This design was run with modified .lib files in place of the original ASAP7 PDK's. Gate delays, capacitances and power were changed (see the excerpt below), so these are not the results of the original ASAP7. The PDK's .lef, .gds and wire RC files are unchanged.

$ cat src/rtl/hazard_ctrl.sv
// ----------------------------------------------------------------------------
// hazard_ctrl
//
// Pipeline sequencing controller for the 5-stage core. Each cycle it decides
// whether the PC, IF/ID, ID/EX and EX/MEM registers load, hold or take a
// bubble. It resolves three hazard sources in fixed priority:
//   1. data-memory wait (freeze the whole pipe),
//   2. taken branch/jump redirect (flush the wrong-path instructions),
//   3. load-use dependency (one-cycle stall with a bubble into EX).
// A small FSM (RUN / MEM_WAIT / HALT) tracks multi-cycle memory waits and
// halts the core with a sticky error when a wait exceeds MAX_WAIT cycles.
//
// Parameters:
//   MAX_WAIT  longest tolerated run of memory-wait cycles, 0 = no timeout
//   CNT_W     width of the performance counters
//
// Ports:
//   clk, reset                    clock, asynchronous active-high reset
//   id_rs1, id_rs2                source registers of the instruction in ID
//   id_uses_rs1, id_uses_rs2      ID instruction really reads rs1 / rs2
//   ex_rd, ex_MemRead             destination and load flag held in ID/EX
//   branch_taken                  EX resolved a taken branch or jump
//   dmem_req, dmem_ready          data-memory access handshake from MEM
//   pc_en .. ex_mem_en            pipeline register load enables
//   if_id_flush, id_ex_flush,
//   mem_wb_flush                  bubble insertion controls
//   pc_redirect                   PC selects the branch target
//   mem_timeout                   sticky wait-timeout error
//   state                         FSM state (0 RUN, 1 MEM_WAIT, 2 HALT)
//   perf_stall, perf_loaduse,
//   perf_flush                    saturating performance counters
//
// Build option:
//   HAZARD_PERF_EN  when defined the performance counters are built; when
//                   undefined the three perf ports are tied to zero.
// ----------------------------------------------------------------------------
module hazard_ctrl #(
    parameter int MAX_WAIT = 16,
    parameter int CNT_W    = 32
) (
    input  logic             clk,
    input  logic             reset,
    input  logic [4:0]       id_rs1,
    input  logic [4:0]       id_rs2,
    input  logic             id_uses_rs1,
    input  logic             id_uses_rs2,
    input  logic [4:0]       ex_rd,
    input  logic             ex_MemRead,
    input  logic             branch_taken,
    input  logic             dmem_req,
    input  logic             dmem_ready,
    output logic             pc_en,
    output logic             if_id_en,
    output logic             id_ex_en,
    output logic             ex_mem_en,
    output logic             if_id_flush,
    output logic             id_ex_flush,
    output logic             mem_wb_flush,
    output logic             pc_redirect,
    output logic             mem_timeout,
    output logic [1:0]       state,
    output logic [CNT_W-1:0] perf_stall,
    output logic [CNT_W-1:0] perf_loaduse,
    output logic [CNT_W-1:0] perf_flush
);

    // One spare bit above what MAX_WAIT needs, so the counter can saturate
    // rather than wrap even when the timeout is disabled.
    localparam int WAIT_W = $clog2(MAX_WAIT + 1) + 1;
    localparam logic [WAIT_W-1:0] WAIT_LIMIT = WAIT_W'(MAX_WAIT);
    localparam bit TIMEOUT_EN = (MAX_WAIT != 0);

    typedef enum logic [1:0] {
        RUN      = 2'd0,
        MEM_WAIT = 2'd1,
        HALT     = 2'd2
    } state_t;

    state_t            cur_state;
    logic [WAIT_W-1:0] wait_cnt;

    logic freeze;
    logic load_use;
    logic do_freeze;
    logic do_redirect;
    logic do_loaduse;

    assign state = cur_state;

    // Hazard detection. A memory access that is not ready freezes the pipe
    // whether it starts this cycle (RUN) or is already outstanding (MEM_WAIT).
    // A load writing x0 never creates a dependency.
    always_comb begin
        freeze   = ((cur_state == RUN) && dmem_req && !dmem_ready) ||
                   ((cur_state == MEM_WAIT) && !dmem_ready);
        load_use = ex_MemRead && (ex_rd != 5'd0) &&
                   ((id_uses_rs1 && (id_rs1 == ex_rd)) ||
                    (id_uses_rs2 && (id_rs2 == ex_rd)));
    end

    // Priority resolution: HALT, freeze, redirect, load-use, normal. The
    // redirect outranks load-use because the dependent instruction in ID is
    // on the wrong path and is being flushed anyway. A branch seen during a
    // freeze needs no latch: EX is held, so it is seen again on release.
    always_comb begin
        pc_en        = 1'b1;
        if_id_en     = 1'b1;
        id_ex_en     = 1'b1;
        ex_mem_en    = 1'b1;
        if_id_flush  = 1'b0;
        id_ex_flush  = 1'b0;
        mem_wb_flush = 1'b0;
        pc_redirect  = 1'b0;
        do_freeze    = 1'b0;
        do_redirect  = 1'b0;
        do_loaduse   = 1'b0;
        if (cur_state == HALT) begin
            pc_en     = 1'b0;
            if_id_en  = 1'b0;
            id_ex_en  = 1'b0;
            ex_mem_en = 1'b0;
        end else if (freeze) begin
            do_freeze    = 1'b1;
            pc_en        = 1'b0;
            if_id_en     = 1'b0;
            id_ex_en     = 1'b0;
            ex_mem_en    = 1'b0;
            mem_wb_flush = 1'b1;
        end else if (branch_taken) begin
            do_redirect = 1'b1;
            pc_redirect = 1'b1;
            if_id_flush = 1'b1;
            id_ex_flush = 1'b1;
        end else if (load_use) begin
            do_loaduse  = 1'b1;
            pc_en       = 1'b0;
            if_id_en    = 1'b0;
            id_ex_flush = 1'b1;
        end
    end

    // Memory-wait FSM. wait_cnt counts the not-ready cycles seen so far; the
    // core halts when one more not-ready cycle arrives after MAX_WAIT of them.
    // HALT is terminal until reset.
    always_ff @(posedge clk or posedge reset) begin
        if (reset) begin
            cur_state   <= RUN;
            wait_cnt    <= '0;
            mem_timeout <= 1'b0;
        end else begin
            case (cur_state)
                RUN: begin
                    if (dmem_req && !dmem_ready) begin
                        cur_state <= MEM_WAIT;
                        wait_cnt  <= WAIT_W'(1);
                    end
                end
                MEM_WAIT: begin
                    if (dmem_ready) begin
                        cur_state <= RUN;
                        wait_cnt  <= '0;
                    end else if (TIMEOUT_EN && (wait_cnt == WAIT_LIMIT)) begin
                        cur_state   <= HALT;
                        mem_timeout <= 1'b1;
                    end else if (wait_cnt != '1) begin
                        wait_cnt <= wait_cnt + WAIT_W'(1);
                    end
                end
                HALT: begin
                    cur_state <= HALT;
                end
                default: begin
                    cur_state <= RUN;
                    wait_cnt  <= '0;
                end
            endcase
        end
    end

`ifdef HAZARD_PERF_EN
    // Saturating event counters. They naturally hold in HALT because no
    // hazard action is taken there.
    always_ff @(posedge clk or posedge reset) begin
        if (reset) begin
            perf_stall   <= '0;
            perf_loaduse <= '0;
            perf_flush   <= '0;
        end else begin
            if (do_freeze && (perf_stall != '1))
                perf_stall <= perf_stall + CNT_W'(1);
            if (do_loaduse && (perf_loaduse != '1))
                perf_loaduse <= perf_loaduse + CNT_W'(1);
            if (do_redirect && (perf_flush != '1))
                perf_flush <= perf_flush + CNT_W'(1);
        end
    end
`else
    assign perf_stall   = '0;
    assign perf_loaduse = '0;
    assign perf_flush   = '0;
`endif

endmodule
$ cat config.mk
export PLATFORM = asap7
export DESIGN_NAME = hazard_ctrl
export DESIGN_NICKNAME = d
export VERILOG_FILES = /design/src/rtl/hazard_ctrl.sv
export SDC_FILE = /design/constraint.sdc
export NUM_CORES = 1
export LEC_CHECK = 0
export BUFFER_PORTS_ARGS = -buffer_cell BUFx2_ASAP7_75t_R
export CAP_MARGIN = 30
export CORE_ASPECT_RATIO = 1.25
export CORE_MARGIN = 1
export CORE_UTILIZATION = 43
export CORNER = TC
export CTS_CLUSTER_SIZE = 10
export DETAILED_ROUTE_END_ITERATION = 10
export GPL_ROUTABILITY_DRIVEN = 0
export HOLD_SLACK_MARGIN = 3.0
export PLACE_DENSITY_LB_ADDON = 0.2
export SLEW_MARGIN = 20
export SYNTH_ARGS = -nofsm -noshare
export SYNTH_HDL_FRONTEND = slang
export SYNTH_SLANG_ARGS = --single-unit
export TC_NLDM_LIB_FILES = /design/modified/asap7sc7p5t_AO_RVT_TT_nldm_211120.lib /design/modified/asap7sc7p5t_INVBUF_RVT_TT_nldm_220122.lib /design/modified/asap7sc7p5t_OA_RVT_TT_nldm_211120.lib /design/modified/asap7sc7p5t_SIMPLE_RVT_TT_nldm_211120.lib /design/modified/asap7sc7p5t_SEQ_RVT_TT_nldm_220123.lib
$ cat constraint.sdc
# times in ps, capacitances in fF
create_clock -name clk -period 700 [get_ports clk]
set_clock_uncertainty 10 [all_clocks]
set_input_delay 140 -clock clk [delete_from_list [all_inputs] [get_ports clk]]
set_output_delay 140 -clock clk [all_outputs]
set_load 5 [all_outputs]
$ cat asap7_excerpts/config.mk
# Some lines of asap7/config.mk
# The design's config.mk overrides what is set with ?=.
export DONT_USE_CELLS          = *x1p*_ASAP7* *xp*_ASAP7*
export DONT_USE_CELLS          += SDF* ICG*
export PLACE_DENSITY ?= 0.60
export MIN_ROUTING_LAYER       ?= M2
export MIN_CLK_ROUTING_LAYER   ?= M4
export MAX_ROUTING_LAYER       ?= M7
$ cat asap7_excerpts/tech.lef
# Some lines of asap7/lef/asap7_tech_1x_201209.lef
LAYER M1
  TYPE ROUTING ;
  DIRECTION VERTICAL ;
  PITCH 0.036 ;
  WIDTH 0.018 ;
END M1
LAYER M2
  TYPE ROUTING ;
  DIRECTION HORIZONTAL ;
  WIDTH 0.018 ;
  PITCH 0.045 0.036 ;
END M2
LAYER M3
  TYPE ROUTING ;
  DIRECTION VERTICAL ;
  PITCH 0.036 ;
  WIDTH 0.018 ;
END M3
LAYER M4
  TYPE ROUTING ;
  DIRECTION HORIZONTAL ;
  PITCH 0.048 ;
  WIDTH 0.024 ;
END M4
LAYER M5
  TYPE ROUTING ;
  DIRECTION VERTICAL ;
  PITCH 0.048 ;
  WIDTH 0.024 ;
END M5
LAYER M6
  TYPE ROUTING ;
  DIRECTION HORIZONTAL ;
  PITCH 0.064 ;
  WIDTH 0.032 ;
END M6
LAYER M7
  TYPE ROUTING ;
  DIRECTION VERTICAL ;
  PITCH 0.064 ;
  WIDTH 0.032 ;
  TYPE ROUTING ;
  DIRECTION VERTICAL ;
END M7
# Some lines of asap7/lef/asap7sc7p5t_28_R_1x_220121a.lef
SITE asap7sc7p5t
  CLASS CORE ;
  SIZE 0.054 BY 0.270 ;
END asap7sc7p5t
$ cat asap7_excerpts/setRC.tcl
# Some lines of asap7/setRC.tcl
# kohm/um and fF/um, for estimates until the routed wires are extracted.
set_layer_rc -layer M2 -resistance 4.62311E-02 -capacitance 1.84542E-01
set_layer_rc -layer M3 -resistance 3.63251E-02 -capacitance 1.53955E-01
set_layer_rc -layer M4 -resistance 2.03083E-02 -capacitance 1.89434E-01
set_layer_rc -layer M5 -resistance 1.93005E-02 -capacitance 1.71593E-01
set_layer_rc -layer M6 -resistance 1.18619E-02 -capacitance 1.76146E-01
set_layer_rc -layer M7 -resistance 1.25311E-02 -capacitance 1.47030E-01
set_wire_rc -signal -resistance 3.23151E-02 -capacitance 1.73323E-01
set_wire_rc -clock -resistance 5.13971E-02 -capacitance 1.44549E-01
$ cat asap7_excerpts/modified/cells.lib
/* Modified .lib (not the original ASAP7 values) */
/* Excerpt of the modified library that the flow read. It holds, for a selection of cell families,
   the type with the most total area after synthesis (run 1). It also covers part of the worst setup
   path after layout (run 1). Delay tables are given for some arcs of that path, cut to the rows and
   columns near its slews and loads. Where several tables fit an arc's edges, the slowest sets its
   delay; tables that set no delay on this path are left out. Further tables are examples, with
   their first few index points only. Units and nominal conditions, the same in each file, are given
   once. Everything else is left out. */
/* /design/modified/asap7sc7p5t_AO_RVT_TT_nldm_211120.lib (modified) */
library (asap7sc7p5t_AO_RVT_TT_nldm_211120) {
  delay_model : table_lookup;
  capacitive_load_unit (1,ff);
  leakage_power_unit : "1pW";
  time_unit : "1ps";
  voltage_unit : "1V";
  nom_voltage : 0.7;
  lu_table_template (delay_template_7x7_x1) {
    variable_1 : input_net_transition;
    variable_2 : total_output_net_capacitance;
  }
  cell (AO21x1_ASAP7_75t_R) {
    area : 0.08748;
    leakage_power () {
      value : 148.026;
    }
    pin (Y) {
      direction : output;
      function : "(A1 * A2) + (B)";
    }
    pin (A1) {
      direction : input;
      capacitance : 0.394778;
    }
    pin (A2) {
      direction : input;
      capacitance : 0.404714;
    }
    pin (B) {
      direction : input;
      capacitance : 0.405223;
    }
  }
  cell (AO22x1_ASAP7_75t_R) {
    area : 0.13122;
    pin (Y) {
      direction : output;
      function : "(A1 * A2) + (B1 * B2)";
      timing () {
        related_pin : "A1";
        timing_sense : positive_unate;
        timing_type : combinational;
        when : "(A2 * !B1 * B2)";
        cell_rise (delay_template_7x7_x1) {
          index_1 ("10, 20");
          index_2 ("0.72, 1.44");
          values ( \
            "21.1157, 24.5268", \
            "23.3112, 26.7145" \
          );
        }
      }
    }
    pin (A1) {
      direction : input;
      capacitance : 0.265033;
    }
    pin (A2) {
      direction : input;
      capacitance : 0.290089;
    }
    pin (B1) {
      direction : input;
      capacitance : 0.281822;
    }
    pin (B2) {
      direction : input;
      capacitance : 0.300644;
    }
  }
}
/* /design/modified/asap7sc7p5t_INVBUF_RVT_TT_nldm_220122.lib (modified) */
library (asap7sc7p5t_INVBUF_RVT_TT_nldm_211120) {
  lu_table_template (delay_template_7x7_x1) {
    variable_1 : input_net_transition;
    variable_2 : total_output_net_capacitance;
  }
  power_lut_template (power_template_7x7_x1) {
    variable_1 : input_transition_time;
    variable_2 : total_output_net_capacitance;
  }
  cell (BUFx2_ASAP7_75t_R) {
    area : 0.0729;
    leakage_power () {
      value : 188.268;
    }
    pin (Y) {
      direction : output;
      function : "A";
      timing () {
        related_pin : "A";
        timing_sense : positive_unate;
        timing_type : combinational;
        cell_rise (delay_template_7x7_x1) {
          index_1 ("5, 10");
          index_2 ("2.88, 5.76");
          values ( \
            "19.265, 24.949", \
            "20.8899, 26.678" \
          );
        }
        cell_fall (delay_template_7x7_x1) {
          index_1 ("5, 10");
          index_2 ("1.44, 2.88, 5.76");
          values ( \
            "17.3609, 20.2266, 25.1737", \
            "18.945, 21.8312, 26.7788" \
          );
        }
      }
      internal_power () {
        related_pin : "A";
        rise_power (power_template_7x7_x1) {
          index_1 ("5, 10");
          index_2 ("1.44, 2.88, 5.76");
          values ( \
            "0.255476, 0.267693, 0.278725", \
            "0.250118, 0.26132, 0.273814" \
          );
        }
      }
    }
    pin (A) {
      direction : input;
      capacitance : 0.390024;
    }
  }
  cell (INVx1_ASAP7_75t_R) {
    area : 0.04374;
    leakage_power () {
      value : 72.6455;
    }
    pin (Y) {
      direction : output;
      function : "!A";
      timing () {
        related_pin : "A";
        timing_sense : negative_unate;
        timing_type : combinational;
        cell_rise (delay_template_7x7_x1) {
          index_1 ("5, 10, 20");
          index_2 ("0.72, 1.44, 2.88");
          values ( \
            "8.15044, 11.6127, 18.3791", \
            "10.2652, 13.7068, 20.4292", \
            "13.68, 18.0169, 24.9742" \
          );
        }
      }
    }
    pin (A) {
      direction : input;
      capacitance : 0.564134;
    }
  }
}
/* /design/modified/asap7sc7p5t_OA_RVT_TT_nldm_211120.lib (modified) */
library (asap7sc7p5t_OA_RVT_TT_nldm_211120) {
  lu_table_template (delay_template_7x7_x1) {
    variable_1 : input_net_transition;
    variable_2 : total_output_net_capacitance;
  }
  cell (OA21x2_ASAP7_75t_R) {
    area : 0.10206;
    leakage_power () {
      value : 318.301;
    }
    pin (Y) {
      direction : output;
      function : "(A1 * B) + (A2 * B)";
      timing () {
        related_pin : "A1";
        timing_sense : positive_unate;
        timing_type : combinational;
        cell_rise (delay_template_7x7_x1) {
          index_1 ("5, 10, 20");
          index_2 ("1.44, 2.88, 5.76");
          values ( \
            "19.1418, 22.4886, 28.2975", \
            "20.522, 23.8665, 29.6682", \
            "23.526, 26.8198, 32.6317" \
          );
        }
      }
    }
    pin (A1) {
      direction : input;
      capacitance : 0.482575;
    }
    pin (A2) {
      direction : input;
      capacitance : 0.508855;
    }
    pin (B) {
      direction : input;
      capacitance : 0.498209;
    }
  }
}
/* /design/modified/asap7sc7p5t_SIMPLE_RVT_TT_nldm_211120.lib (modified) */
library (asap7sc7p5t_SIMPLE_RVT_TT_nldm_211120) {
  lu_table_template (delay_template_7x7_x1) {
    variable_1 : input_net_transition;
    variable_2 : total_output_net_capacitance;
  }
  power_lut_template (power_template_7x7_x1) {
    variable_1 : input_transition_time;
    variable_2 : total_output_net_capacitance;
  }
  cell (AND4x1_ASAP7_75t_R) {
    area : 0.10206;
    leakage_power () {
      value : 115.16;
    }
    pin (Y) {
      direction : output;
      function : "(A * B * C * D)";
      timing () {
        related_pin : "C";
        timing_sense : positive_unate;
        timing_type : combinational;
        cell_rise (delay_template_7x7_x1) {
          index_1 ("10, 20, 40");
          index_2 ("0.72, 1.44");
          values ( \
            "39.1937, 44.5875", \
            "41.5648, 46.9554", \
            "45.9095, 51.3507" \
          );
        }
      }
    }
    pin (A) {
      direction : input;
      capacitance : 0.487588;
    }
    pin (B) {
      direction : input;
      capacitance : 0.453067;
    }
    pin (C) {
      direction : input;
      capacitance : 0.450429;
    }
    pin (D) {
      direction : input;
      capacitance : 0.465579;
    }
  }
  cell (NAND2x1_ASAP7_75t_R) {
    area : 0.08748;
    leakage_power () {
      value : 84.849;
    }
    pin (Y) {
      direction : output;
      function : "(!A) + (!B)";
      timing () {
        related_pin : "A";
        timing_sense : negative_unate;
        timing_type : combinational;
        cell_rise (delay_template_7x7_x1) {
          index_1 ("5, 10");
          index_2 ("0.72, 1.44, 2.88");
          values ( \
            "12.3487, 15.8761, 22.7561", \
            "14.3901, 18.0333, 24.8903" \
          );
        }
      }
    }
    pin (A) {
      direction : input;
      capacitance : 0.782245;
    }
    pin (B) {
      direction : input;
      capacitance : 0.782361;
    }
  }
  cell (NOR2x1_ASAP7_75t_R) {
    area : 0.08748;
    leakage_power () {
      value : 137.866;
    }
    pin (Y) {
      direction : output;
      function : "(!A * !B)";
      timing () {
        related_pin : "A";
        timing_sense : negative_unate;
        timing_type : combinational;
        cell_rise (delay_template_7x7_x1) {
          index_1 ("5, 10");
          index_2 ("0.72, 1.44");
          values ( \
            "9.78094, 12.7377", \
            "11.3655, 14.3456" \
          );
        }
      }
    }
    pin (A) {
      direction : input;
      capacitance : 0.971319;
    }
    pin (B) {
      direction : input;
      capacitance : 0.986665;
    }
  }
  cell (OR4x1_ASAP7_75t_R) {
    area : 0.10206;
    leakage_power () {
      value : 121.693;
    }
    pin (Y) {
      direction : output;
      function : "(A) + (B) + (C) + (D)";
      timing () {
        related_pin : "A";
        timing_sense : positive_unate;
        timing_type : combinational;
        cell_rise (delay_template_7x7_x1) {
          index_1 ("5, 10");
          index_2 ("0.72, 1.44, 2.88");
          values ( \
            "11.742, 14.4091, 19.4751", \
            "13.2165, 15.8711, 20.9418" \
          );
        }
      }
    }
    pin (A) {
      direction : input;
      capacitance : 0.572328;
    }
    pin (B) {
      direction : input;
      capacitance : 0.529781;
    }
    pin (C) {
      direction : input;
      capacitance : 0.525866;
    }
    pin (D) {
      direction : input;
      capacitance : 0.544543;
    }
  }
  cell (TIEHIx1_ASAP7_75t_R) {
    area : 0.04374;
    leakage_power () {
      value : 0.754076;
    }
    pin (H) {
      direction : output;
      function : "1";
    }
  }
  cell (XNOR2x2_ASAP7_75t_R) {
    area : 0.16038;
    leakage_power () {
      value : 409.209;
    }
    pin (Y) {
      direction : output;
      function : "(A * B) + (!A * !B)";
      timing () {
        related_pin : "A";
        timing_sense : negative_unate;
        timing_type : combinational;
        when : "!B";
        cell_rise (delay_template_7x7_x1) {
          index_1 ("10, 20");
          index_2 ("1.44, 2.88, 5.76");
          values ( \
            "34.8174, 38.623, 45.5468", \
            "37.7313, 41.5328, 48.4464" \
          );
        }
      }
      internal_power () {
        related_pin : "B";
        when : "!A";
        rise_power (power_template_7x7_x1) {
          index_1 ("5, 10");
          index_2 ("1.44, 2.88, 5.76");
          values ( \
            "0.74433, 0.756244, 0.767951", \
            "0.738313, 0.749732, 0.761011" \
          );
        }
      }
    }
    pin (A) {
      direction : input;
      capacitance : 0.710038;
    }
    pin (B) {
      direction : input;
      capacitance : 0.686454;
    }
  }
}
/* /design/modified/asap7sc7p5t_SEQ_RVT_TT_nldm_220123.lib (modified) */
library (asap7sc7p5t_SEQ_RVT_TT_nldm_220123) {
  lu_table_template (delay_template_7x7) {
    variable_1 : input_net_transition;
    variable_2 : total_output_net_capacitance;
  }
  power_lut_template (passive_power_template_7x1) {
    variable_1 : input_transition_time;
  }
  cell (DFFASRHQNx1_ASAP7_75t_R) {
    area : 0.37908;
    leakage_power () {
      value : 317.411;
    }
    pin (QN) {
      direction : output;
      function : "IQN";
      timing () {
        related_pin : "CLK";
        timing_sense : non_unate;
        timing_type : rising_edge;
        cell_rise (delay_template_7x7) {
          index_1 ("5, 10, 20");
          index_2 ("0.72, 1.44, 2.88");
          values ( \
            "73.339, 80.7558, 92.9523", \
            "75.8053, 83.2197, 95.4245", \
            "80.6035, 88.0427, 100.234" \
          );
        }
      }
    }
    pin (CLK) {
      direction : input;
      capacitance : 0.393464;
      internal_power () {
        when : "(!D * !RESETN * !SETN * !QN)";
        rise_power (passive_power_template_7x1) {
          index_1 ("5, 10, 20");
          values ( \
            "0.280365, 0.277313, 0.272189" \
          );
        }
      }
    }
    pin (D) {
      direction : input;
      capacitance : 0.477427;
    }
    pin (RESETN) {
      direction : input;
      capacitance : 0.628821;
    }
    pin (SETN) {
      direction : input;
      capacitance : 0.917532;
    }
    ff (IQN,IQNN) {
      clear : "!SETN";
      clocked_on : "CLK";
      next_state : "!D";
      preset : "!RESETN";
    }
  }
}
# results with the modified .lib
==> Word level (Yosys, flattened, before mapping) <==
Index checks and enable logic that the tools add are counted.
{ "word_totals": {"reg_bits": 9} }
{ "op_classes": {"n_addsub": 1, "n_eq_ne": 10, "mux": 24, "n_bitwise": 2, "reduce_logical": 16} }
{ "op_table": {"columns": ["operator", "count"], "rows": [
  ["$mux W6", 4],
  ["$pmux W6 S3", 1],
  ["$mux W1", 15],
  ["$eq A5 B5 Y1", 2],
  ["$logic_and A1 B1 Y1", 8],
  ["$add A6 B1 Y6 const B", 1],
  ["$eq A6 B5 Y1 const B", 1],
  ["$mux W2", 3],
  ["$ne A3 B2 Y1 const B", 2],
  ["$ne A6 B6 Y1 const B", 1],
  ["$pmux W2 S3", 1],
  ["$reduce_bool A5 Y1", 1],
  ["$reduce_and A4 Y1", 1],
  ["$ne A3 B3 Y1 const B", 1],
  ["$reduce_and A3 Y1", 1],
  ["$eq A2 B1 Y1 const B", 1],
  ["$eq A2 B2 Y1 const B", 1],
  ["$logic_not A2 Y1", 1],
  ["$logic_or A1 B1 Y1", 2],
  ["$ne A2 B1 Y1 const B", 1],
  ["$not A1 Y1", 2],
  ["$reduce_and A2 Y1", 1],
  ["$logic_not A1 Y1", 1]
]} }

==> Logic depth before layout (Yosys ltp) <==
Gate-level depths: netlist (run 1).
{ "depth": {"depth_word": 8, "mapped_depth": 7, "ltp_nobuf": 5} }

==> Worst setup path before layout (run 1) <==
No wires, ideal clock.
{ "synth_timing": {"path_type": "input -> output", "startpoint": "input dmem_ready", "endpoint": "output pc_redirect", "t_arrival_ps": 323.6, "required_ps": 550.0, "path_slack_ps": 226.4, "path_stages": 6, "cell_sequence": "INVx1 OA211x2 BUFx3 AOI21x1 AND2x4 BUFx2"} }
{ "synth_between": {"elab_chain_len": 5, "word_cells_on_any_way": 6, "classes_between": "mux (2); reduce/logical (4)"} }
{ "synth_lines": {"columns": ["element", "line_no", "text"], "rows": [
  ["start, declared", "51", "input logic dmem_ready,"],
  ["$logic_not A1 Y1 (*)", "94, 95", null],
  ["$logic_and A1 B1 Y1, on equally long branches", "94, 95", null],
  ["$logic_or A1 B1 Y1 (*)", "94", "freeze = ((cur_state == RUN) && dmem_req && !dmem_ready) ||"],
  ["$mux W1 (*) (2 in a row)", null, null],
  ["end, declared", "59", "output logic pc_redirect,"]
]} }
Every way passes the cells marked *; elsewhere a longest branch is shown, timed or not.

==> Final worst setup path (run 1) <==
{ "layout_timing": {"startpoint": "input ex_rd[3]", "endpoint": "output id_ex_flush"} }
{ "layout_between": {"elab_chain_len": 8, "word_cells_on_any_way": 12, "classes_between": "eq/ne (2); mux (4); reduce/logical (6)"} }
{ "layout_lines": {"columns": ["element", "line_no", "text"], "rows": [
  ["start, declared", "47", "input logic [4:0] ex_rd,"],
  ["$eq A5 B5 Y1, on equally long branches", "97, 98", null],
  ["$logic_and A1 B1 Y1, on equally long branches", "97, 98", null],
  ["$logic_or A1 B1 Y1", "97", "((id_uses_rs1 && (id_rs1 == ex_rd)) ||"],
  ["$logic_and A1 B1 Y1 (*)", "96", "load_use = ex_MemRead && (ex_rd != 5'd0) &&"],
  ["$mux W1 (*)", "134", "end else if (load_use) begin"],
  ["$mux W1 (*)", "129", "end else if (branch_taken) begin"],
  ["$mux W1 (*)", "122", "end else if (freeze) begin"],
  ["$mux W1 (*)", "117", "if (cur_state == HALT) begin"],
  ["end, declared", "57", "output logic id_ex_flush,"]
]} }
Marked as above.

==> Cells and area after synthesis (run 1), for the excerpt's cell types <==
{ "synth_cell_usage": {"columns": ["cell_type", "count", "total_area_um2"], "rows": [
  ["BUFx2", 101, 7.363],
  ["DFFASRHQNx1", 9, 3.412],
  ["XNOR2x2", 10, 1.604],
  ["OA21x2", 11, 1.123],
  ["AO21x1", 5, 0.437],
  ["INVx1", 10, 0.437],
  ["AND4x1", 3, 0.306],
  ["OR4x1", 3, 0.306],
  ["AO22x1", 2, 0.262],
  ["NAND2x1", 2, 0.175],
  ["NOR2x1", 1, 0.087],
  ["TIEHIx1", 1, 0.044],
  ["types not in the excerpt (15)", 27, 3.018],
  ["total", 185, 18.575]
]} }

==> Slew, load and delay along the final worst setup path (run 1) <==
Loads are pin plus wire capacitance. Wire resistance can move a delay away from a plain table lookup.
{ "layout_path_start": {"path_type": "input -> output", "port_arrival_ps": 140.0} }
{ "layout_arcs": {"columns": ["cell_type", "pins", "edge_in_out", "wire_delay_in_ps", "input_transition_ps", "output_load_fF", "arc_delay_ps"], "rows": [
  ["BUFx2", "A -> Y", "fall -> fall", 0.0, 0.1, 2.42, 17.6],
  ["XNOR2x2", "A -> Y", "fall -> rise", 0.1, 12.3, 0.57, 33.2],
  ["AND4x1", "C -> Y", "rise -> rise", 0.0, 10.1, 0.29, 36.0],
  ["AO22x1", "A1 -> Y", "rise -> rise", 0.0, 14.1, 1.24, 24.4],
  ["AO21x1", "A1 -> Y", "rise -> rise", 0.0, 15.9, 0.94, 18.9],
  ["AND2x4", "B -> Y", "rise -> rise", 0.1, 12.1, 0.50, 23.2],
  ["BUFx2", "A -> Y", "rise -> rise", 0.0, 9.7, 5.25, 25.2]
]} }
{ "layout_capture": {"t_arrival_ps": 319.7, "required_ps": 550.0, "path_slack_ps": 230.3} }

# results with the modified .lib
==> run metrics, run 1 <==
status finished, final reports clean; M3 Wirelength 162 microns; top cell type's share of synthesized area 39.6%; most frequent cells in the layout TIELOx1, BUFx2, OA21x2; Cells after Synth approximately 190; Synth Register Bits 9; Placed Area roughly 19 sq um; Slew Viols, Final 0; VDD IR max 1.24 mV; Critical Path End Type output pin; Worst Max-Slew Pin Slew 108 ps; Die Width 7.88 microns; Lkg Pwr 15.7 nW; DR vias/cell around 4.5; syn_area_per_cell 0.100 sq um; post-DP HPWL 335 microns; synthesis-to-finish area growth 5.42%; Min Clock Period, post-route 470 ps; M2 wire length 87 microns; CTS Sinks 9; Critical Path RT 550 ps; floorplan core area 40.9 sq um; unrepaired setup endpoints after global routing false; sequential fraction of the synthesis area approximately 18%; Ports 130; die area 73.6 sq um; CP Max Fanout 3; M4 WL 71 microns; prevailing post-synth register cell DFFASRHQNx1; GRT Overall Usage 5.93%; DRC viols 0; commonest non-fill, non-tap cell in the layout TIELOx1; Syn. warnings 1; Final ANT Viol Nets 0; worst path cell trace BUFx2, XNOR2x2, AND4x1, AO22x1, AO21x1, AND2x4, BUFx2; clock-pin slew of the registers on the worst-case setup and hold paths 15 ps; largest net degree at the start of global routing 10; Iter 0 DRT Violations 4; critical path's top delay family simple AND/OR/NAND/NOR gates; number of global-route vias before repair 1340; CTS root buf BUFx2; Final period util around two thirds; Setup Total Neg Slack 0 ps; num rows 26; CTS resizes 0; TritonCTS Buffers 3; H-tree level count 1; synth unique cells 27; MaxCap Viol Count 0; global route total overflow 0; Cell Area, Synth between 15 and 20 sq um; fin area a little under 20 sq um; fmax 2.13 GHz; layout net count 245; Antenna diodes 0; Die H 9.35 microns; Buffers on Ports 33; area leader, netlist BUFx2; Initial Util 45.4%; maximum buffer depth of the clock tree 2; setup violation total in the final timing report 0; first-pass GRT wire length 542 microns; Final Routed Wirelength around 360 microns; most frequent CP cell BUFx2; CP Launch Type input pin; worst min-delay path class reg -> reg; TritonRoute pass-1 iters 2; hold buffer count at cts 0; asr flop ratio synth 100%; Rel. slew slack 66.2%; slowest CP cell AND4x1; CTS tree built; worst-skew pair later-pin latency between 30 and 40 ps; CP Data Arrival Time between 300 and 400 ps; Fin. Hold Viols 0; share of layout cells above drive strength 1 31.2%; synth top area cells BUFx2, DFFASRHQNx1, XNOR2x2; worst path bufs/invs 2; Post CTS Setup Buffer Count 0; Setup CP Type in -> out; Slowest Stage Delay on Critical Path 36 ps; fillers 254; WL/cell 1.32 microns; Power per Cell Area 3270 nW/um^2; detailed-route via count 1222
==> tightest hold or removal path: cells and delay by family (launching register included) <==
family | cells | cell delay, ps
AO/OA/AOI/OAI | 1 | 18
buffers and inverters | 1 | 13
flip-flops | 1 | 75
==> registers in the layout, summed over array words and instances (netlist names) <==
signal / flops
mem_timeout: 1
state: 2
wait_cnt: 6
==> Yosys cell counts, types with 2 or more instances <==
cell type	instances
OAI21x1	4
AND2x2	3
AO21x1	5
DFFASRHQNx1	9
OA21x2	11
OA211x2	3
AO22x1	2
INVx1	10
AOI21x1	2
BUFx6f	2
AND4x1	3
OR3x1	2
NAND2x1	2
XNOR2x2	10
AND3x1	2
AND2x4	2
BUFx2	101
OR4x1	3
==> layout make-up <==
| class | count | area (sq um) | area share (%) |
|---|---|---|---|
| timing repair buffer | 33 | 2.41 | 12.3 |
| sequential | 9 | 3.41 | 17.4 |
| inverter | 11 | 0.525 | 2.68 |
| clock buffer | 4 | 0.321 | 1.64 |
| tap | 52 | 1.52 | 7.74 |
| multi-input combinational | 59 | 6.81 | 34.8 |
| tie | 105 | 4.59 | 23.5 |
==> cell families (layout without fill, tap and decap cells) <==
group           after synthesis  in the layout  share of synthesized area, %
compound gates               28             28                          16.2
xor+xnor                     11             11                          9.50
buf+inv                     115             48                          44.5
flops                         9              9                          18.4
other cells                   2            105                         0.471
simple gates                 20             20                          10.9
==> routing by layer <==
layer	track usage, %	share of wire, %	vias to the layer above
M4	6.67	20	81
M7	0	0	-
M6	0	0	0
M5	3.63	11	0
M2	7.59	24	541
M3	11.6	45	145
M1	-	-	455
==> power by group <==
group / internal (mW) / total, mW / switching, mW / leakage [nW]
combinational: 0.0128 / 0.0372 / 0.0245 / 13.8
sequential: 0.0110 / 0.0122 / 0.00124 / 1.48
clock: 0.0101 / 0.0146 / 0.00454 / 0.447
==> worst paths after layout <==
check	start	to	slack, ps	cells after the start
worst max-delay path	ex_rd[3]	id_ex_flush	230	7
worst min-delay path	mem_timeout$_DFFE_PP0P_	mem_timeout$_DFFE_PP0P_	75	2
worst max register to register	wait_cnt[0]$_DFFE_PP0P_	wait_cnt[2]$_DFFE_PP0P_	405	5
worst min register to register	mem_timeout$_DFFE_PP0P_	mem_timeout$_DFFE_PP0P_	75	2
max in group asynchronous	reset	mem_timeout$_DFFE_PP0P_	562	2
min in group asynchronous	reset	wait_cnt[0]$_DFFE_PP0P_	95	2
==> per-stage QoR <==
stage	instances	hold slack, ps	worst slack (ps)	utilization, %	total power, mW
finish	273	74.7	230	47.8	0.0641
global route	273	77.8	224	47.8	0.0658
CTS	273	75.8	229	47.8	0.0636
detailed placement	269	74.8	230	47.0	0.0491
global placement	269	74.9	228	47.0	0.0492
floorplan	288	70.1	226	-	0.0578
Note: power is estimated with default switching activity, not from simulation.
==> run 2: changes to the inputs <==
CORE_UTILIZATION = 36   (was 43)
clock period = 407 ps   (was 700 ps; I/O delays follow)
# results with the modified .lib
==> run 2 against run 1 <==
Compared with the run above:
- power up 73%
- routed wire length up 3.9%
- final area up 1.3%
- utilization down 8.1 points
==> run metrics, run 2 (synthesis results as in run 1) <==
status finished, final reports clean (unchanged); CTS resizes 0 (unchanged); Fin. Hold Viols 0 (unchanged); Die Width 8.42 microns (was 7.88 microns); layout net count 246 (was 245); floorplan core area 49.9 sq um (was 40.9 sq um); Multi-input gate area 6.81 sq um (unchanged); Ports 130 (unchanged); Final Routed Wirelength 375 microns (was 361 microns); worst-skew pair later-pin latency 34 ps (was 35 ps); Power, Total 111 uW (was 64.1 uW); Worst Reg-to-Reg Cells 5 (unchanged); TritonCTS Buffers 3 (unchanged); register area 3.41 sq um (unchanged); clock-pin slew of the registers on the worst-case setup and hold paths 16 ps (was 15 ps); R2R Path End wait_cnt[2]$_DFFE_PP0P_ (unchanged); DRC viols 0 (unchanged); hold buffer count at cts 0 (unchanged); PnR worst setup slack 44.8 ps (was 230 ps); Power per Cell Area 5580 nW/um^2 (was 3270 nW/um^2); worst hold slack 37.2 ps (was 74.7 ps); Setup Slack @ Placement 50.8 ps (was 230 ps); Final ANT Viol Nets 0 (unchanged); unrepaired setup endpoints after global routing false (unchanged); die area 84.5 sq um (was 73.6 sq um); Largest Register wait_cnt (unchanged); Post CTS Setup Buffer Count 0 (unchanged); Worst R2R Start wait_cnt[2]$_DFFE_PP0P_ (was wait_cnt[0]$_DFFE_PP0P_); Rel. slew slack 74.8% (was 66.2%); flop2flop setup slack 115 ps (was 405 ps); Setup Total Neg Slack 0 ps (unchanged); first-pass GRT wire length 549 microns (was 542 microns); setup violation total in the final timing report 0 (unchanged); post-DP HPWL 349 microns (was 335 microns); number of global-route vias before repair 1323 (was 1340); num rows 29 (was 26); synthesis-to-finish area growth 6.83% (was 5.42%); worst path bufs/invs 1 (was 2); Final period util 89.0%; Setup CP Type reg -> out (was in -> out); global route total overflow 0 (unchanged); CP Data Arrival Time 271 ps (was 320 ps); Initial Util 37.2% (was 45.4%); fillers 301 (was 254); slowest CP cell DFFASRHQNx1 (was AND4x1); TritonRoute pass-1 iters 2 (unchanged); H-tree level count 1 (unchanged); share of layout cells above drive strength 1 31.5% (was 31.2%); Critical Path RT 316 ps (was 550 ps); Iter 0 DRT Violations 11 (was 4); Antenna diodes 0 (unchanged); MaxCap Viol Count 0 (unchanged); most frequent cells in the layout TIELOx1, BUFx2, OA21x2 (unchanged); CTS root buf BUFx2 (unchanged); GRT Overall Usage 5.22% (was 5.93%); Slowest Stage Delay on Critical Path 103 ps (was 36 ps); detailed-route via count 1201 (was 1222); Min Clock Period, post-route 362 ps; Lkg Pwr 15.8 nW (was 15.7 nW); commonest non-fill, non-tap cell in the layout TIELOx1 (unchanged); CTS tree built (unchanged); CP Launch Type flop (was input pin); critical path's top delay family flip-flops (was simple AND/OR/NAND/NOR gates); largest net degree at the start of global routing 10 (unchanged); maximum buffer depth of the clock tree 2 (unchanged); Die H 10.0 microns (was 9.35 microns); CTS Sinks 9 (unchanged); CP Max Fanout 5 (was 3); DR vias/cell 4.29 (was 4.48); worst min-delay path class in -> async (was reg -> reg); fmax between 2 and 3 GHz; number of flip-flops in the largest register 6 (unchanged); Worst Max-Slew Pin Slew 80.5 ps (was 108 ps); worst path cell trace OA211x2, AOI21x1, AND2x4, BUFx2 (was BUFx2, XNOR2x2, AND4x1, AO22x1, AO21x1, AND2x4, BUFx2); Slew Viols, Final 0 (unchanged); Buffers on Ports 33 (unchanged); WL/cell 1.34 microns (was 1.32 microns); VDD IR max 0.942 mV (was 1.24 mV); Critical Path End Type output pin (unchanged)
-- run 2: changes by cell type in the layout (fill, tap and decap cells not counted), sizes merged --
| cell | before | now |
|---|---|---|
| BUF | 37 | 38 |
-- run 2: worst max-delay path by stage --
| stage | startpoint | slack, ps | end | cells after the start |
|---|---|---|---|---|
| floorplan | state[0]$_DFFE_PP0P_ | 39 | pc_redirect | 7 |
| global placement | ex_rd[3] | 50 | id_ex_flush | 7 |
| detailed placement | ex_rd[0] | 51 | id_ex_flush | 7 |
| CTS | state[1]$_DFFE_PP0P_ | 42 | if_id_flush | 4 |
| global route | state[1]$_DFFE_PP0P_ | 35 | pc_redirect | 4 |
| finish | state[1]$_DFFE_PP0P_ | 45 | if_id_flush | 4 |
-- run 2: area by class of cell --
class / instances / share of cell area, %
clock buffers: 4 / 1.62
tie cells: 105 / 23.1
flip-flops and latches: 9 / 17.2
multi-input cells: 59 / 34.3
well taps: 58 / 8.52
inverters: 11 / 2.65
repair buffers: 34 / 12.6
-- run 2: stage by stage --
stage               area (sq um)  utilization (%)  std cells
finish                      19.8             39.8        280
CTS                         19.8             39.8        280
detailed placement          19.5             39.1        276
floorplan                   23.1                -        288
global placement            19.5             39.1        276
global route                19.8             39.8        280
-- run 2: per-layer routing --
layer  up-vias  wire length, microns  GRT usage (%)
M7           -                     0              0
M6           0                     0              0
M5           0                    56           4.72
M4          70                    72           5.70
M3         140                   149           8.67
M2         534                    96           7.44
M1         457                     -              -
-- run 2: power by group --
part | switching [mW] | internal, mW
clock network | 0.00808 | 0.0174
logic | 0.0425 | 0.0223
registers | 0.00167 | 0.0188
==> run 3: changes to the inputs <==
ABC_AREA = 1   (was not set)
CORE_UTILIZATION = 38   (was 36)
# results with the modified .lib
==> run 3 against run 2 <==
Compared with the run above:
- final cell count rose by 11%
- sequential share of layout area down 1.9 points
- final area grew 12%
- routed wire length fell by 0.80%
- flip-flop and latch count is the same
- non-clock buffer count up 1
- die area grew 4.5%
- first-iteration DRC count rose by 45%
- critical path type unchanged
- critical endpoint is now pc_en
- largest power group unchanged
==> run metrics, run 3 <==
status finished, final reports clean (unchanged); largest net degree at the start of global routing 10 (unchanged); H-tree level count 1 (unchanged); Buffers on Ports 33 (unchanged); Placed Area 21.8 sq um (was 19.5 sq um); Rel. slew slack 73.2% (was 74.8%); unrepaired setup endpoints after global routing false (unchanged); fmax 2.53 GHz (was 2.76 GHz); CTS Sinks 9 (unchanged); sequential fraction of the synthesis area 16.5% (was 18.4%); worst hold slack 38.7 ps (was 37.2 ps); Final Non-Filler Cells 312 (was 280); fin area 22.2 sq um (was 19.8 sq um); Lkg Pwr 16.9 nW (was 15.8 nW); Final period util 97.0% (was 89.0%); Slew Viols, Final 0 (unchanged); Worst Reg-to-Reg Cells 7 (was 5); Critical Path End Type output pin (unchanged); Die H 10.3 microns (was 10.0 microns); Synth Register Bits 9 (unchanged); Fin. Hold Viols 0 (unchanged); detailed-route via count 1342 (was 1201); most frequent cell after synthesis BUFx2 (unchanged); Min Clock Period, post-route 395 ps (was 362 ps); CP Launch Type flop (unchanged); R2R Path End wait_cnt[3]$_DFFE_PP0P_ (was wait_cnt[2]$_DFFE_PP0P_); die area 88.3 sq um (was 84.5 sq um); VDD IR max 1.40 mV (was 0.942 mV); Top Metal Used M5 (unchanged); Initial Util 39.2% (was 37.2%); CP Data Arrival Time 303 ps (was 271 ps); TritonRoute pass-1 iters 2 (unchanged); top cell type's share of synthesized area 36.2% (was 39.6%); syn_area_per_cell 0.0969 sq um (was 0.100 sq um); M3 Wirelength 142 microns (was 149 microns); Synth top cells by count BUFx2, INVx1, NAND2x1 (was BUFx2, OA21x2, INVx1, XNOR2x2, DFFASRHQNx1); TritonCTS Buffers 3 (unchanged); share of layout cells above drive strength 1 25.0% (was 31.5%); GRT Overall Usage 4.93% (was 5.22%); synthesis-to-finish area growth 7.31% (was 6.83%); most frequent cells in the layout TIELOx1, BUFx2, INVx1 (was TIELOx1, BUFx2, OA21x2); flop2flop setup slack 112 ps (was 115 ps); DR vias/cell 4.30 (was 4.29); setup violation total in the final timing report 0 (unchanged); Power per Cell Area 9020 nW/um^2 (was 5580 nW/um^2); synth top area cells BUFx2, DFFASRHQNx1, NAND2x1 (was BUFx2, DFFASRHQNx1, XNOR2x2); Iter 0 DRT Violations 16 (was 11); Cell Area, Synth 20.7 sq um (was 18.6 sq um); Largest Register wait_cnt (unchanged); M4 WL 50 microns (was 72 microns); Die Width 8.61 microns (was 8.42 microns); area leader, netlist BUFx2 (unchanged); commonest non-fill, non-tap cell in the layout TIELOx1 (unchanged); number of global-route vias before repair 1441 (was 1323); MaxCap Viol Count 0 (unchanged); Antenna diodes 0 (unchanged); WL/cell 1.19 microns (was 1.34 microns); maximum buffer depth of the clock tree 2 (unchanged); prevailing post-synth register cell DFFASRHQNx1 (unchanged); M2 wire length 97 microns (was 96 microns); CTS tree built (unchanged); asr flop ratio synth 100% (unchanged); Final Routed Wirelength 372 microns (was 375 microns); worst-skew pair later-pin latency 34 ps (about the same); post-DP HPWL 354 microns (was 349 microns); first-pass GRT wire length 560 microns (was 549 microns); fin util 42.0% (was 39.8%); Setup CP Type reg -> out (unchanged); Worst R2R Start state[0]$_DFFE_PP0P_ (was wait_cnt[2]$_DFFE_PP0P_); Inst Count DP 307 (was 276); Setup Total Neg Slack 0 ps (unchanged); floorplan core area 52.9 sq um (was 49.9 sq um); Setup Slack @ Placement 36.5 ps (was 50.8 ps); num rows 30 (was 29); Ports 130 (unchanged); Final ANT Viol Nets 0 (unchanged); PnR worst setup slack 12.4 ps (was 44.8 ps); CP Max Fanout 6 (was 5); clock-pin slew of the registers on the worst-case setup and hold paths 15 ps (was 16 ps); Syn. warnings 1 (unchanged); synth unique cells 26 (was 27); CTS root buf BUFx2 (unchanged); layout net count 276 (was 246); Power, Total 201 uW (was 111 uW); Worst Max-Slew Pin Slew 85.8 ps (was 80.5 ps); DRC viols 0 (unchanged); global route total overflow 0 (unchanged); Critical Path RT 316 ps (about the same); number of flip-flops in the largest register 6 (unchanged); Cells after Synth 214 (was 185); worst min-delay path class in -> async (unchanged)
[run 3: cell count changes after synthesis, sizes merged, moves of 4 or more]
| cell | previous run | this run |
|---|---|---|
| AND2 | 5 | 1 |
| INV | 11 | 20 |
| OA21 | 11 | 3 |
| NOR2 | 1 | 12 |
| XOR2 | 1 | 7 |
| AOI21 | 2 | 8 |
| XNOR2 | 10 | 3 |
| NAND2 | 2 | 17 |
[run 3: kinds of logic (layout without fill, tap and decap cells)]
family | after synthesis | in the layout | synth area share (%)
AND/OR/NAND/NOR | 46 | 46 | 21.4
buffers and inverters | 124 | 59 | 41.6
AO/OA/AOI/OAI | 23 | 23 | 12.3
flip-flops | 9 | 9 | 16.5
XOR/XNOR | 10 | 10 | 7.74
other | 2 | 105 | 0.422
[run 3: timing repair]
action / CTS / global route
resized for setup: 0 / 1
hold buffers: 0 / 0
endpoints found under the setup margin: 7 / 7
hold endpoints to repair: 0 / 0
setup buffers: 1 / 0
[run 3: how the worst max path moves through the flow]
stage	depth (start not counted)	slack, ps	endpoint	from
finish	7	12	pc_en	state[0]$_DFFE_PP0P_
global route	7	3	if_id_flush	state[0]$_DFFE_PP0P_
floorplan	8	9	pc_en	state[0]$_DFFE_PP0P_
detailed placement	7	36	if_id_flush	state[0]$_DFFE_PP0P_
CTS	7	5	if_id_flush	state[0]$_DFFE_PP0P_
global placement	7	39	pc_en	state[0]$_DFFE_PP0P_
[run 3: worst max-delay path: stages (launching register included)]
cell and delay [ps]:
DFFASRHQNx1 99, INVx4 18, AND3x2 46, INVx4 15, OA21x2 22, NAND2x2 24
AOI21x1 14, BUFx2 28
[run 3: where the power goes]
part	total (mW)	leakage [nW]	internal (mW)	switching (mW)
logic	0.143	14.9	0.0524	0.0907
registers	0.0322	1.48	0.0274	0.00482
clock network	0.0253	0.447	0.0174	0.00788
[run 3: area by class of cell]
cell class	count	area, sq um
inverters	20	0.977
tie cells	105	4.59
clock buffers	4	0.321
fillers	303	30.7
flip-flops and latches	9	3.41
repair buffers	35	2.58
well taps	60	1.75
multi-input cells	79	8.62
[run 3: per-layer routing]
metal	vias up	track usage, %
M5	0	5.50
M4	90	3.83
M6	0	0
M3	148	8.29
M7	-	0
M1	523	-
M2	581	7.40
